==> src/rtl/multicycle_control_pkg.sv <==
// Shared encodings for the multicycle MIPS control unit: FSM states, opcodes
// and the datapath mux/ALU select codes.
package multicycle_control_pkg;

  typedef enum logic [3:0] {
    S_FETCH  = 4'd0,
    S_DECODE = 4'd1,
    S_MEMADR = 4'd2,
    S_MEMRD  = 4'd3,
    S_MEMWB  = 4'd4,
    S_MEMWR  = 4'd5,
    S_EXEC   = 4'd6,
    S_ALUWB  = 4'd7,
    S_BRANCH = 4'd8,
    S_JUMP   = 4'd9,
    S_IEXEC  = 4'd10,
    S_IWB    = 4'd11,
    S_HALT   = 4'd15
  } state_t;

  localparam logic [5:0] OP_RTYPE = 6'b000000;
  localparam logic [5:0] OP_J     = 6'b000010;
  localparam logic [5:0] OP_BEQ   = 6'b000100;
  localparam logic [5:0] OP_ADDI  = 6'b001000;
  localparam logic [5:0] OP_ANDI  = 6'b001100;
  localparam logic [5:0] OP_ORI   = 6'b001101;
  localparam logic [5:0] OP_LW    = 6'b100011;
  localparam logic [5:0] OP_SW    = 6'b101011;

  localparam logic [1:0] ALUOP_ADD   = 2'b00;
  localparam logic [1:0] ALUOP_SUB   = 2'b01;
  localparam logic [1:0] ALUOP_FUNCT = 2'b10;
  localparam logic [1:0] ALUOP_LOGIC = 2'b11;

  localparam logic [1:0] SRCB_REG       = 2'b00;
  localparam logic [1:0] SRCB_FOUR      = 2'b01;
  localparam logic [1:0] SRCB_IMM       = 2'b10;
  localparam logic [1:0] SRCB_IMM_SHIFT = 2'b11;

  localparam logic [1:0] PCSRC_ALU    = 2'b00;
  localparam logic [1:0] PCSRC_ALUOUT = 2'b01;
  localparam logic [1:0] PCSRC_JUMP   = 2'b10;

endpackage

==> src/rtl/multicycle_control_opcode_decode.sv <==
// Combinational opcode classifier: picks the state following DECODE and the
// immediate-handling controls used by IEXEC/IWB.
module mc_opcode_decode
  import multicycle_control_pkg::*;
(
  input  logic [5:0] opcode_i,
  output state_t     next_state_o,
  output logic       is_legal_o,
  output logic       ext_op_imm_o,
  output logic [1:0] alu_op_imm_o
);

  always_comb begin
    next_state_o = S_FETCH;
    is_legal_o   = 1'b1;
    ext_op_imm_o = 1'b1;
    alu_op_imm_o = ALUOP_ADD;
    case (opcode_i)
      OP_LW, OP_SW: next_state_o = S_MEMADR;
      OP_RTYPE:     next_state_o = S_EXEC;
      OP_BEQ:       next_state_o = S_BRANCH;
      OP_J:         next_state_o = S_JUMP;
      OP_ADDI:      next_state_o = S_IEXEC;
      // Logical immediates zero-extend and use the logic ALU function.
      OP_ANDI, OP_ORI: begin
        next_state_o = S_IEXEC;
        ext_op_imm_o = 1'b0;
        alu_op_imm_o = ALUOP_LOGIC;
      end
      default:      is_legal_o = 1'b0;
    endcase
  end

endmodule

==> src/rtl/multicycle_control.sv <==
// Moore control FSM for a multicycle MIPS subset (lw/sw/R/beq/j/addi/andi/ori).
// Branch PC update is qualified by the ALU zero flag outside this block.
module multicycle_control
  import multicycle_control_pkg::*;
#(
  parameter bit ILLEGAL_TO_FETCH = 1'b1
) (
  input  logic       clk,
  input  logic       rst,
  input  logic [5:0] opcode,
  input  logic       zero,
  output logic       pc_write,
  output logic       pc_write_cond,
  output logic       i_or_d,
  output logic       mem_read,
  output logic       mem_write,
  output logic       ir_write,
  output logic       mem_to_reg,
  output logic       reg_dst,
  output logic       reg_write,
  output logic       alu_src_a,
  output logic       ext_op,
  output logic       illegal_op,
  output logic [1:0] alu_src_b,
  output logic [1:0] alu_op,
  output logic [1:0] pc_source,
  output logic [3:0] state
);

  state_t     state_q, state_d;
  logic [5:0] opcode_q;
  logic       ext_imm_q;
  logic [1:0] alu_imm_q;
  logic       illegal_q, illegal_d;

  state_t     dec_next;
  logic       dec_legal;
  logic       dec_ext;
  logic [1:0] dec_alu;

  // zero is consumed by the external PC-enable gate; only accepted here.
  logic unused_zero;
  assign unused_zero = zero;

  mc_opcode_decode u_decode (
    .opcode_i     (opcode),
    .next_state_o (dec_next),
    .is_legal_o   (dec_legal),
    .ext_op_imm_o (dec_ext),
    .alu_op_imm_o (dec_alu)
  );

  always_ff @(posedge clk) begin
    if (rst) begin
      state_q   <= S_FETCH;
      opcode_q  <= 6'b000000;
      ext_imm_q <= 1'b0;
      alu_imm_q <= ALUOP_ADD;
      illegal_q <= 1'b0;
    end else begin
      state_q   <= state_d;
      illegal_q <= illegal_d;
      if (state_q == S_DECODE) begin
        opcode_q  <= opcode;
        ext_imm_q <= dec_ext;
        alu_imm_q <= dec_alu;
      end
    end
  end

  always_comb begin
    state_d   = state_q;
    illegal_d = 1'b0;
    case (state_q)
      S_FETCH:  state_d = S_DECODE;
      S_DECODE: begin
        if (dec_legal) begin
          state_d = dec_next;
        end else begin
          state_d   = ILLEGAL_TO_FETCH ? S_FETCH : S_HALT;
          illegal_d = 1'b1;
        end
      end
      S_MEMADR: state_d = (opcode_q == OP_LW) ? S_MEMRD : S_MEMWR;
      S_MEMRD:  state_d = S_MEMWB;
      S_EXEC:   state_d = S_ALUWB;
      S_IEXEC:  state_d = S_IWB;
      S_HALT:   state_d = S_HALT;
      default:  state_d = S_FETCH;
    endcase
  end

  always_comb begin
    pc_write      = 1'b0;
    pc_write_cond = 1'b0;
    i_or_d        = 1'b0;
    mem_read      = 1'b0;
    mem_write     = 1'b0;
    ir_write      = 1'b0;
    mem_to_reg    = 1'b0;
    reg_dst       = 1'b0;
    reg_write     = 1'b0;
    alu_src_a     = 1'b0;
    ext_op        = 1'b0;
    alu_src_b     = SRCB_REG;
    alu_op        = ALUOP_ADD;
    pc_source     = PCSRC_ALU;
    case (state_q)
      S_FETCH: begin
        mem_read  = 1'b1;
        ir_write  = 1'b1;
        alu_src_b = SRCB_FOUR;
        pc_write  = 1'b1;
      end
      S_DECODE: begin
        alu_src_b = SRCB_IMM_SHIFT;
        ext_op    = 1'b1;
      end
      S_MEMADR: begin
        alu_src_a = 1'b1;
        alu_src_b = SRCB_IMM;
        ext_op    = 1'b1;
      end
      S_MEMRD: begin
        mem_read = 1'b1;
        i_or_d   = 1'b1;
      end
      S_MEMWB: begin
        reg_write  = 1'b1;
        mem_to_reg = 1'b1;
      end
      S_MEMWR: begin
        mem_write = 1'b1;
        i_or_d    = 1'b1;
      end
      S_EXEC: begin
        alu_src_a = 1'b1;
        alu_op    = ALUOP_FUNCT;
      end
      S_ALUWB: begin
        reg_write = 1'b1;
        reg_dst   = 1'b1;
      end
      S_BRANCH: begin
        alu_src_a     = 1'b1;
        alu_op        = ALUOP_SUB;
        pc_write_cond = 1'b1;
        pc_source     = PCSRC_ALUOUT;
      end
      S_JUMP: begin
        pc_write  = 1'b1;
        pc_source = PCSRC_JUMP;
      end
      S_IEXEC: begin
        alu_src_a = 1'b1;
        alu_src_b = SRCB_IMM;
        alu_op    = alu_imm_q;
        ext_op    = ext_imm_q;
      end
      S_IWB: begin
        reg_write = 1'b1;
        ext_op    = ext_imm_q;
      end
      default: ;
    endcase
    // Architectural writes are suppressed for the whole cycle reset is held.
    if (rst) begin
      pc_write      = 1'b0;
      pc_write_cond = 1'b0;
      mem_write     = 1'b0;
      reg_write     = 1'b0;
      ir_write      = 1'b0;
    end
  end

  assign illegal_op = illegal_q;
  assign state      = state_q;

endmodule

==> config.mk <==
export PLATFORM = asap7
export DESIGN_NAME = multicycle_control
export DESIGN_NICKNAME = d
export VERILOG_FILES = /design/src/rtl/multicycle_control_pkg.sv /design/src/rtl/multicycle_control_opcode_decode.sv /design/src/rtl/multicycle_control.sv
export SDC_FILE = /design/constraint.sdc
export NUM_CORES = 1
export LEC_CHECK = 0
export BUFFER_PORTS_ARGS = -buffer_cell BUFx4_ASAP7_75t_R
export CAP_MARGIN = 15
export CORE_ASPECT_RATIO = 1.5
export CORE_UTILIZATION = 35
export CORNER = BC
export DETAILED_ROUTE_END_ITERATION = 12
export PLACE_DENSITY = 0.61
export SYNTH_ARGS = -nofsm -noshare
export SYNTH_HDL_FRONTEND = slang
export SYNTH_HIERARCHICAL = 1
export SYNTH_MINIMUM_KEEP_SIZE = 0
export SYNTH_SLANG_ARGS = --single-unit
==> constraint.sdc <==
# times in ps, capacitances in fF
create_clock -name clk -period 200 [get_ports clk]
set_input_delay 10 -clock clk [delete_from_list [all_inputs] [get_ports clk]]
set_output_delay 10 -clock clk [all_outputs]
set_load 1 [all_outputs]
==> metrics.cfg, run 1 <==
[pwr]
powerDensity_mw_per_mm2 = 11800
power.share.sequential = 0.472
switching_power_mw = 0.0719
leakagePower_nw = 15.5
intPower_mw = 0.182
swShare = 0.284
clock_power_share = 0.272
pwr-share-comb = 0.256
peakVddDrop_mv = 4.55

[min_path]
hold_class = input port to flip-flop
holdPathStages = 2
hold_path.startpoint = opcode[4]

[cts]
htree_levels = 1
cts-root-buf = BUFx2
clk_pin_slew_ps = 20
clockBufferDepth = 2
cts_tree = done
clkLatencyLatePin_ps = 31
cts_num_sinks = 14
cts_inserted_buffers = 3

[floorplanning]
die_x_um = 7.61
die_h_um = 10.4
row_count = 30
core_area_um2 = 45.1
ioPinCount = 31
start_util = 0.367
die_area_um2 = 79.2

[timing]
final-max-slew-violation-count = 0
worst_slew_pin_slew_ps = 68.6
setup_viol = 0
hold_viol_final = 0
fin_crit_ps = 197
min_period_over_period = 0.983
final.setup_skew_ps = 1.93
max_freq_mhz = 5090
slew-limit-headroom = 0.786

[cells_and_area]
area_growth_pct = 29.7
drive_gt1_frac = 0.554
antenna_cells = 0
nets = 185
stdcell_count = 235
design_area_um2 = 21.4

[setup_path]
r2r-start = state[1]$_SDFF_PP0_
r2r_slack_ps = 32
cp-startpoint = state[2]$_SDFF_PP0_
worstSetupPathType = flip-flop to primary output
arrival_ps = 187
critPathCaptureType = primary output
reg2regPathDepth = 6
cp.required_ps = 190
worst-path-max-fanout = 9
critPathLaunchType = flip-flop

[grt]
grt_pass1_wl_um = 574
grtUsagem3 = 0.119
grt_remaining_overflow = 0
grt_max_degree = 20
first_global_vias = 1286
grt_use_total = 0.0542
grt_most_used_layer = M3
grtUsagem4 = 0.0156
gr-usage-m2 = 0.107

[routing]
first_pass_iters = 2
drtIter0Drc = 15
detail-route-antenna-nets = 0
totalWireLength_um = 342
avgRoutedWirePerCell_um = 1.46
viasPerCell = 5.57
drc = 0
vias = 1310

[yosys]
synthCells = 143
synth.distinct_cells = 30
synth_seq_area_share = 0.247
synth-main-ff-cell = DFFHQNx1
synthArstFlopShare = 0
yosys_warnings = 33
netlist_area_um2 = 16.5
synth_area_leaders = DFFHQNx1 (25%), OA211x2 (9.9%), AND2x2 (8.5%)
synth_top_cell_by_area = DFFHQNx1
synth_nets = 152
syn_area_per_cell_um2 = 0.116
synthTopCellsByCount = AND2x2 (16), DFFHQNx1 (14), OA211x2 (14)
synth_seq_cells = 14
synth.most_common_cell = AND2x2
yosys.area.top_type_share = 0.247

[placed_design]
port_buffers = 29
hpwl_um = 268
placed_cell_area_um2 = 20.4
gp_congestion = 0.477
place_inst = 226

[flow_run]
drv_cap = 0

[run_status]
outcome = complete, no violations

==> through the flow <==
stage,hold slack [ps],setup WS [ps],total power [mW],util,setup TNS [ps]
global placement,32.4,21.6,0.185,0.453,0
global route,2.65,-1.01,0.261,0.475,-1.01
floorplan,14.0,35.6,0.171,-,0
CTS,3.58,-2.45,0.252,0.463,-2.45
finish,3.57,3.38,0.254,0.475,0
detailed placement,32.3,19.3,0.186,0.453,0
==> cell usage in the layout (no fill, tap or decap), drive strengths merged <==
| master | count |
|---|---|
| OR5 | 1 |
| OR2 | 2 |
| OR4 | 2 |
| XNOR2 | 2 |
| AND2 | 16 |
| OA31 | 1 |
| AND5 | 1 |
| BUF | 44 |
| AND3 | 11 |
| NOR2 | 8 |
| INV | 16 |
| NAND2 | 12 |
| OA21 | 9 |
| AO32 | 4 |
| DFFHQN | 14 |
| AOI21 | 3 |
| AO21 | 6 |
| OR3 | 4 |
| OA211 | 14 |
| AND4 | 4 |
| OAI21 | 1 |
==> what timing repair did <==
item	4_1_cts	5_1_grt
setup buffers	0	4
gates resized for setup	2	4
endpoints found under the setup margin	2	2
endpoints found under the hold margin	1	0
hold buffers	1	0
==> cell families (layout without fill, tap and decap cells) <==
family | after synthesis | count (layout) | synth area share
flip-flops | 14 | 14 | 0.247
XOR/XNOR | 2 | 2 | 0.0194
AO/OA/AOI/OAI | 38 | 38 | 0.256
buffers and inverters | 28 | 60 | 0.139
AND/OR/NAND/NOR | 61 | 61 | 0.338
==> final cells by class <==
class / instances / area (um2)
clock buffers: 4 / 0.335
fillers: 280 / 23.6
inverters: 16 / 0.904
multi-input cells: 101 / 10.1
flip-flops and latches: 14 / 4.13
well taps: 60 / 1.75
repair buffers: 40 / 4.17
==> worst paths after layout <==
check	to
setup / recovery	reg_write
hold / removal	opcode_q[4]$_SDFFE_PP0P_
setup reg to reg	opcode_q[3]$_SDFFE_PP0P_
hold reg to reg	ext_imm_q$_SDFFE_PP0P_
==> power by group through the flow <==
stage	clock network, mW	logic (mW)	registers, mW
after global placement	0	0.0610	0.124
after detailed placement	0	0.0617	0.124
after floorplan	0	0.0490	0.122
after global routing	0.0725	0.0680	0.120
after CTS	0.0689	0.0622	0.121
final	0.0689	0.0649	0.120
==> flip-flops by register name, indices dropped and copies added (netlist names) <==
register / cells
alu_imm_q: 2
opcode_q: 6
illegal_op: 1
state: 4
ext_imm_q: 1
==> critical path, stage by stage (launching register included) <==
cell and delay [ps]:
DFFHQNx2 57, BUFx4f 24, AND2x2 19, AO32x1 22
AND2x2 14, BUFx4 18
==> layer usage <==
metal | wire length, um | part of all wire | up-vias
M3 | 184 | 0.54 | 51
M7 | 0 | 0 | -
M6 | 0 | 0 | 0
M2 | 120 | 0.35 | 694
M5 | 7 | 0.020 | 0
M4 | 29 | 0.085 | 7
M1 | - | - | 558
(Power assumes the default switching activity.)
==> inputs of run 2 (changes only) <==
==> constraint.sdc (replaced) <==
# times in ps, capacitances in fF
create_clock -name clk -period 190 [get_ports clk]
set_input_delay 9.5 -clock clk [delete_from_list [all_inputs] [get_ports clk]]
set_output_delay 9.5 -clock clk [all_outputs]
set_load 1 [all_outputs]
==> run 2 against run 1 <==
  * Critical path depth down 1
  * Sequential power up 5%
  * Combinational power up 6.2%
  * Die area unchanged
  * Power up 5.2%
  * Core utilization up 1.1 points
  * Flip-flop and latch count unchanged
  * Routed wire length up 2.0%
  * Critical path type unchanged
  * Worst hold slack worse by 0.30 ps
  * Setup slack better by 1.1 ps
==> metrics.cfg, run 2 (same netlist as run 1, synthesis figures left out) <==
[run_status]
outcome = complete, no violations

[setup_path]
cp-startpoint = state[0]$_SDFF_PP0_
worst-path-max-fanout = 6
critPathCaptureType = primary output
arrival_ps = 176
critPathLaunchType = flip-flop
worstSetupPathType = flip-flop to primary output
cp.required_ps = 181
r2r-start = state[0]$_SDFF_PP0_

[pwr]
leakagePower_nw = 16.2
powerDensity_mw_per_mm2 = 12200
peakVddDrop_mv = 3.35

[cells_and_area]
nets = 191
antenna_cells = 0
mostFrequentLayoutCells = BUFx4 (29), AND2x2 (16), OA211x2 (14)
largest_register_ffs = 6
fillers = 251
final_common_cell = BUFx4
fin_util = 0.486
top_register = opcode_q
area_growth_pct = 32.6
drive_gt1_frac = 0.575

[min_path]
hold_class = input port to flip-flop
hold_path.startpoint = opcode[4]

[floorplanning]
die_h_um = 10.4
row_count = 30
die_area_um2 = 79.2
core_area_um2 = 45.1
ioPinCount = 31
die_x_um = 7.61
start_util = 0.367

[grt]
first_global_vias = 1249
grt_remaining_overflow = 0
grt_use_total = 0.0532
grt_max_degree = 20
grt_pass1_wl_um = 548

[timing]
fin_crit_ps = 185
final.setup_skew_ps = 1.90
final-max-slew-violation-count = 0
worst_slack_ps = 4.52
worst_slew_pin_slew_ps = 44.7
rsz0062_at_grt = yes
hold_viol_final = 0
slew-limit-headroom = 0.860
setup_viol = 0
min_period_over_period = 0.976
max_freq_mhz = 5390

[cts]
clk_pin_slew_ps = 19
clkLatencyLatePin_ps = 31
cts_inserted_buffers = 3
cts-root-buf = BUFx2
htree_levels = 1
cts_tree = done
clockBufferDepth = 2
cts_num_sinks = 14

[routing]
avgRoutedWirePerCell_um = 1.45
totalWireLength_um = 349
first_pass_iters = 2
vias = 1338
detail-route-antenna-nets = 0
drc = 0
viasPerCell = 5.55
drtIter0Drc = 17

[placed_design]
dpl_worst_slack_ps = 9.87
gp_congestion = 0.480
hpwl_um = 265
port_buffers = 29

[flow_run]
drv_cap = 0

[run 2: cell count changes in the layout (fill, tap and decap cells not counted)]
cell      change
NOR2x2        +1
BUFx4f        -1
BUFx6f        -1
INVx1         -1
INVx2         +1
BUFx2         +1
DFFHQNx2      -1
DFFHQNx1      +1
BUFx3         +7
NOR2x1        -1
[run 2: what timing repair did]
item / in CTS / in global routing
endpoints found under the hold margin: 1 / 0
pin swaps: 0 / 0
hold buffers: 1 / 0
setup buffers: 3 / 6
setup endpoints to repair: 5 / 2
resized for setup: 4 / 2
[run 2: area by class of cell]
| type | count | area [um2] | share of cell area |
|---|---|---|---|
| inverter | 16 | 0.919 | 0.0419 |
| multi-input combinational | 101 | 10.2 | 0.465 |
| clock buffer | 4 | 0.335 | 0.0153 |
| sequential | 14 | 4.11 | 0.188 |
| tap | 60 | 1.75 | 0.0799 |
| timing repair buffer | 46 | 4.59 | 0.210 |
[run 2: critical path: stages, from the launching register on]
cell and delay [ps]:
DFFHQNx2 56, XNOR2x2 32, AO32x1 23, AND2x2 14
BUFx4 18
[run 2: path summary, 6_finish.rpt]
check	to	slack, ps	cells after the start
min	opcode_q[4]$_SDFFE_PP0P_	3	2
max reg2reg	opcode_q[5]$_SDFFE_PP0P_	11	5
min reg2reg	ext_imm_q$_SDFFE_PP0P_	57	2
max	reg_write	5	4
[run 2: power by group]
part	switching (mW)	total (mW)	internal (mW)	leakage, nW
sequential	0.00724	0.126	0.119	2.35
clock	0.0378	0.0718	0.0340	0.217
combinational	0.0307	0.0689	0.0382	13.6
[run 2: per-layer routing]
| metal | vias to the layer above | global-route usage | wire (um) |
|---|---|---|---|
| M6 | 0 | 0 | 0 |
| M7 | - | 0 | 0 |
| M4 | 7 | 0.0130 | 25 |
| M2 | 706 | 0.104 | 120 |
| M5 | 0 | 0.0219 | 8 |
| M1 | 570 | - | - |
| M3 | 55 | 0.118 | 194 |
[run 2: per-stage QoR]
stage / setup TNS [ps] / total power, mW / instance area (um2) / hold WS, ps / instances
6_report: 0 / 0.267 / 21.9 / 3.27 / 241
5_1_grt: -0.666 / 0.274 / 21.9 / 1.95 / 241
4_1_cts: 0 / 0.266 / 21.3 / 2.74 / 235
3_5_place_dp: 0 / 0.196 / 20.6 / 32.2 / 227
3_3_place_gp: 0 / 0.195 / 20.6 / 32.3 / 227
2_1_floorplan: 0 / 0.180 / 16.5 / 13.5 / 143
==> inputs of run 3 (changes only) <==
==> constraint.sdc (replaced) <==
# times in ps, capacitances in fF
create_clock -name clk -period 190 [get_ports clk]
set_input_delay 47.5 -clock clk [delete_from_list [all_inputs] [get_ports clk]]
set_output_delay 47.5 -clock clk [all_outputs]
set_load 1 [all_outputs]
==> run 3 against run 2 <==
  * The run now ends with setup timing unresolved
  * Combinational power grew 26%
  * Clock-buffer cell count is the same
  * Clock power grew 1%
  * Global-route usage up 0.98 points
  * Flip-flop and latch count unchanged
  * Critical path depth stayed put
  * Largest power group unchanged
  * Non-clock buffer count up 23
  * Design area rose by 16%
  * Die area unchanged
==> metrics.cfg, run 3 (same netlist as run 1, synthesis figures left out) <==
[pwr]
peakVddDrop_mv = 4.36
switching_power_mw = 0.0808
leakagePower_nw = 20.9
total_power_mw = 0.284
clock_power_share = 0.256
swShare = 0.284
powerDensity_mw_per_mm2 = 11200
pwr-share-comb = 0.304
intPower_mw = 0.204
power.share.sequential = 0.440

[floorplanning]
die_h_um = 10.4
core_area_um2 = 45.1
start_util = 0.367
ioPinCount = 31
die_area_um2 = 79.2
row_count = 30
die_x_um = 7.61

[placed_design]
hpwl_um = 308
port_buffers = 29
gp_congestion = 0.489
dpl_worst_slack_ps = -22.9
placed_cell_area_um2 = 22.2
place_inst = 244

[routing]
viasPerCell = 5.77
avgRoutedWirePerCell_um = 1.53
detail-route-antenna-nets = 0
totalWireLength_um = 405
vias = 1523
drtIter0Drc = 26
drc = 0
first_pass_iters = 2

[cells_and_area]
top_register = opcode_q
drive_gt1_frac = 0.618
mostFrequentLayoutCells = BUFx3 (29), BUFx6f (19), OA211x2 (14)
largest_register_ffs = 6
antenna_cells = 0
design_area_um2 = 25.4
nets = 214
area_growth_pct = 53.8
stdcell_count = 264
final_common_cell = BUFx3
fillers = 264

[cts]
cts_tree = done
cts_hold_buf = 0
clkLatencyLatePin_ps = 32
clockBufferDepth = 2
clk_pin_slew_ps = 20
cts_inserted_buffers = 3
htree_levels = 1
cts-root-buf = BUFx2
cts_num_sinks = 14

[timing]
slew-limit-headroom = 0.906
setup_viol = 17
worst_slack_ps = -22.9
min_period_over_period = 1.12
fin_crit_ps = 213
worst_slew_pin_slew_ps = 30.2
hold_viol_final = 0
final.setup_skew_ps = 2.15
max_freq_mhz = 4700
hold-worst-slack_ps = 33.3
final-max-slew-violation-count = 0
rsz0062_at_grt = yes

[grt]
first_global_vias = 1466
grt_pass1_wl_um = 651
grt_max_degree = 20
grt_use_total = 0.0630
grt_remaining_overflow = 0

[setup_path]
max_stage_delay_ps = 54
critPathCaptureType = primary output
cp_slowest_cell = DFFHQNx2
cp_cell_sequence = XNOR2x2 -> AO32x1 -> AND2x2 -> BUFx6f
worstSetupPathType = flip-flop to primary output
timing.critical_path.buf_inv = 1
cp_top_family = flip-flops
arrival_ps = 165
critPathLaunchType = flip-flop
worst-path-max-fanout = 4
cp.required_ps = 143

[run_status]
outcome = finished with violations
violations = setup timing

[min_path]
hold_class = input port to flip-flop

[flow_run]
drv_cap = 0

## run 3: cell count changes in the layout (fill, tap and decap cells not counted), sizes merged
cell,delta
BUF,+23
## run 3: timing repair
| action | CTS | global route |
|---|---|---|
| endpoints found under the setup margin | 16 | 17 |
| setup buffers | 14 | 1 |
| pin swaps | 13 | 6 |
| endpoints found under the hold margin | 0 | 0 |
| resized for setup | 37 | 9 |
| cloned | 1 | 0 |
## run 3: worst paths after layout
kind	startpoint	end	slack (ps)	depth (start not counted)
max	state[1]$_SDFF_PP0_	reg_write	-23	4
min	rst	illegal_op$_SDFF_PP0_	33	3
max reg2reg	state[1]$_SDFF_PP0_	state[1]$_SDFF_PP0_	8	7
min reg2reg	ext_imm_q$_SDFFE_PP0P_	ext_imm_q$_SDFFE_PP0P_	57	2
## run 3: worst register-to-register path, stage delays in order (launching register included)
cell and delay (ps):
DFFHQNx2 54, BUFx6f 20, BUFx6f 15, BUFx3 13, AND3x1 22, AND3x1 19
OA21x2 16, OA211x2 18
## run 3: through the flow
step	utilization	setup TNS [ps]
6_report	0.564	-224
5_1_grt	0.564	-283
4_1_cts	0.556	-217
3_5_place_dp	0.493	-59.6
3_3_place_gp	0.493	-51.9
2_1_floorplan	-	-8.19
## run 3: layout make-up
| class | instances | area [um2] | area share |
|---|---|---|---|
| clock buffer | 4 | 0.335 | 0.0132 |
| inverter | 16 | 0.919 | 0.0361 |
| multi-input combinational | 101 | 10.8 | 0.424 |
| sequential | 14 | 4.10 | 0.161 |
| tap | 60 | 1.75 | 0.0688 |
| timing repair buffer | 69 | 7.54 | 0.297 |
## run 3: per-layer routing
metal,track usage,wire length (um),vias up
M1,-,-,616
M5,0.0209,8,0
M7,0,0,-
M6,0,0,0
M2,0.116,125,810
M4,0.00935,29,7
M3,0.153,241,90
## run 3: power by group through the flow
stage          Sequential (mW)  Clock (mW)  Combinational [mW]
4_1_cts                  0.125      0.0726              0.0862
3_5_place_dp             0.129           0              0.0790
3_3_place_gp             0.129           0              0.0778
5_1_grt                  0.125      0.0757              0.0898
2_1_floorplan            0.128           0              0.0525
6_report                 0.125      0.0728              0.0865
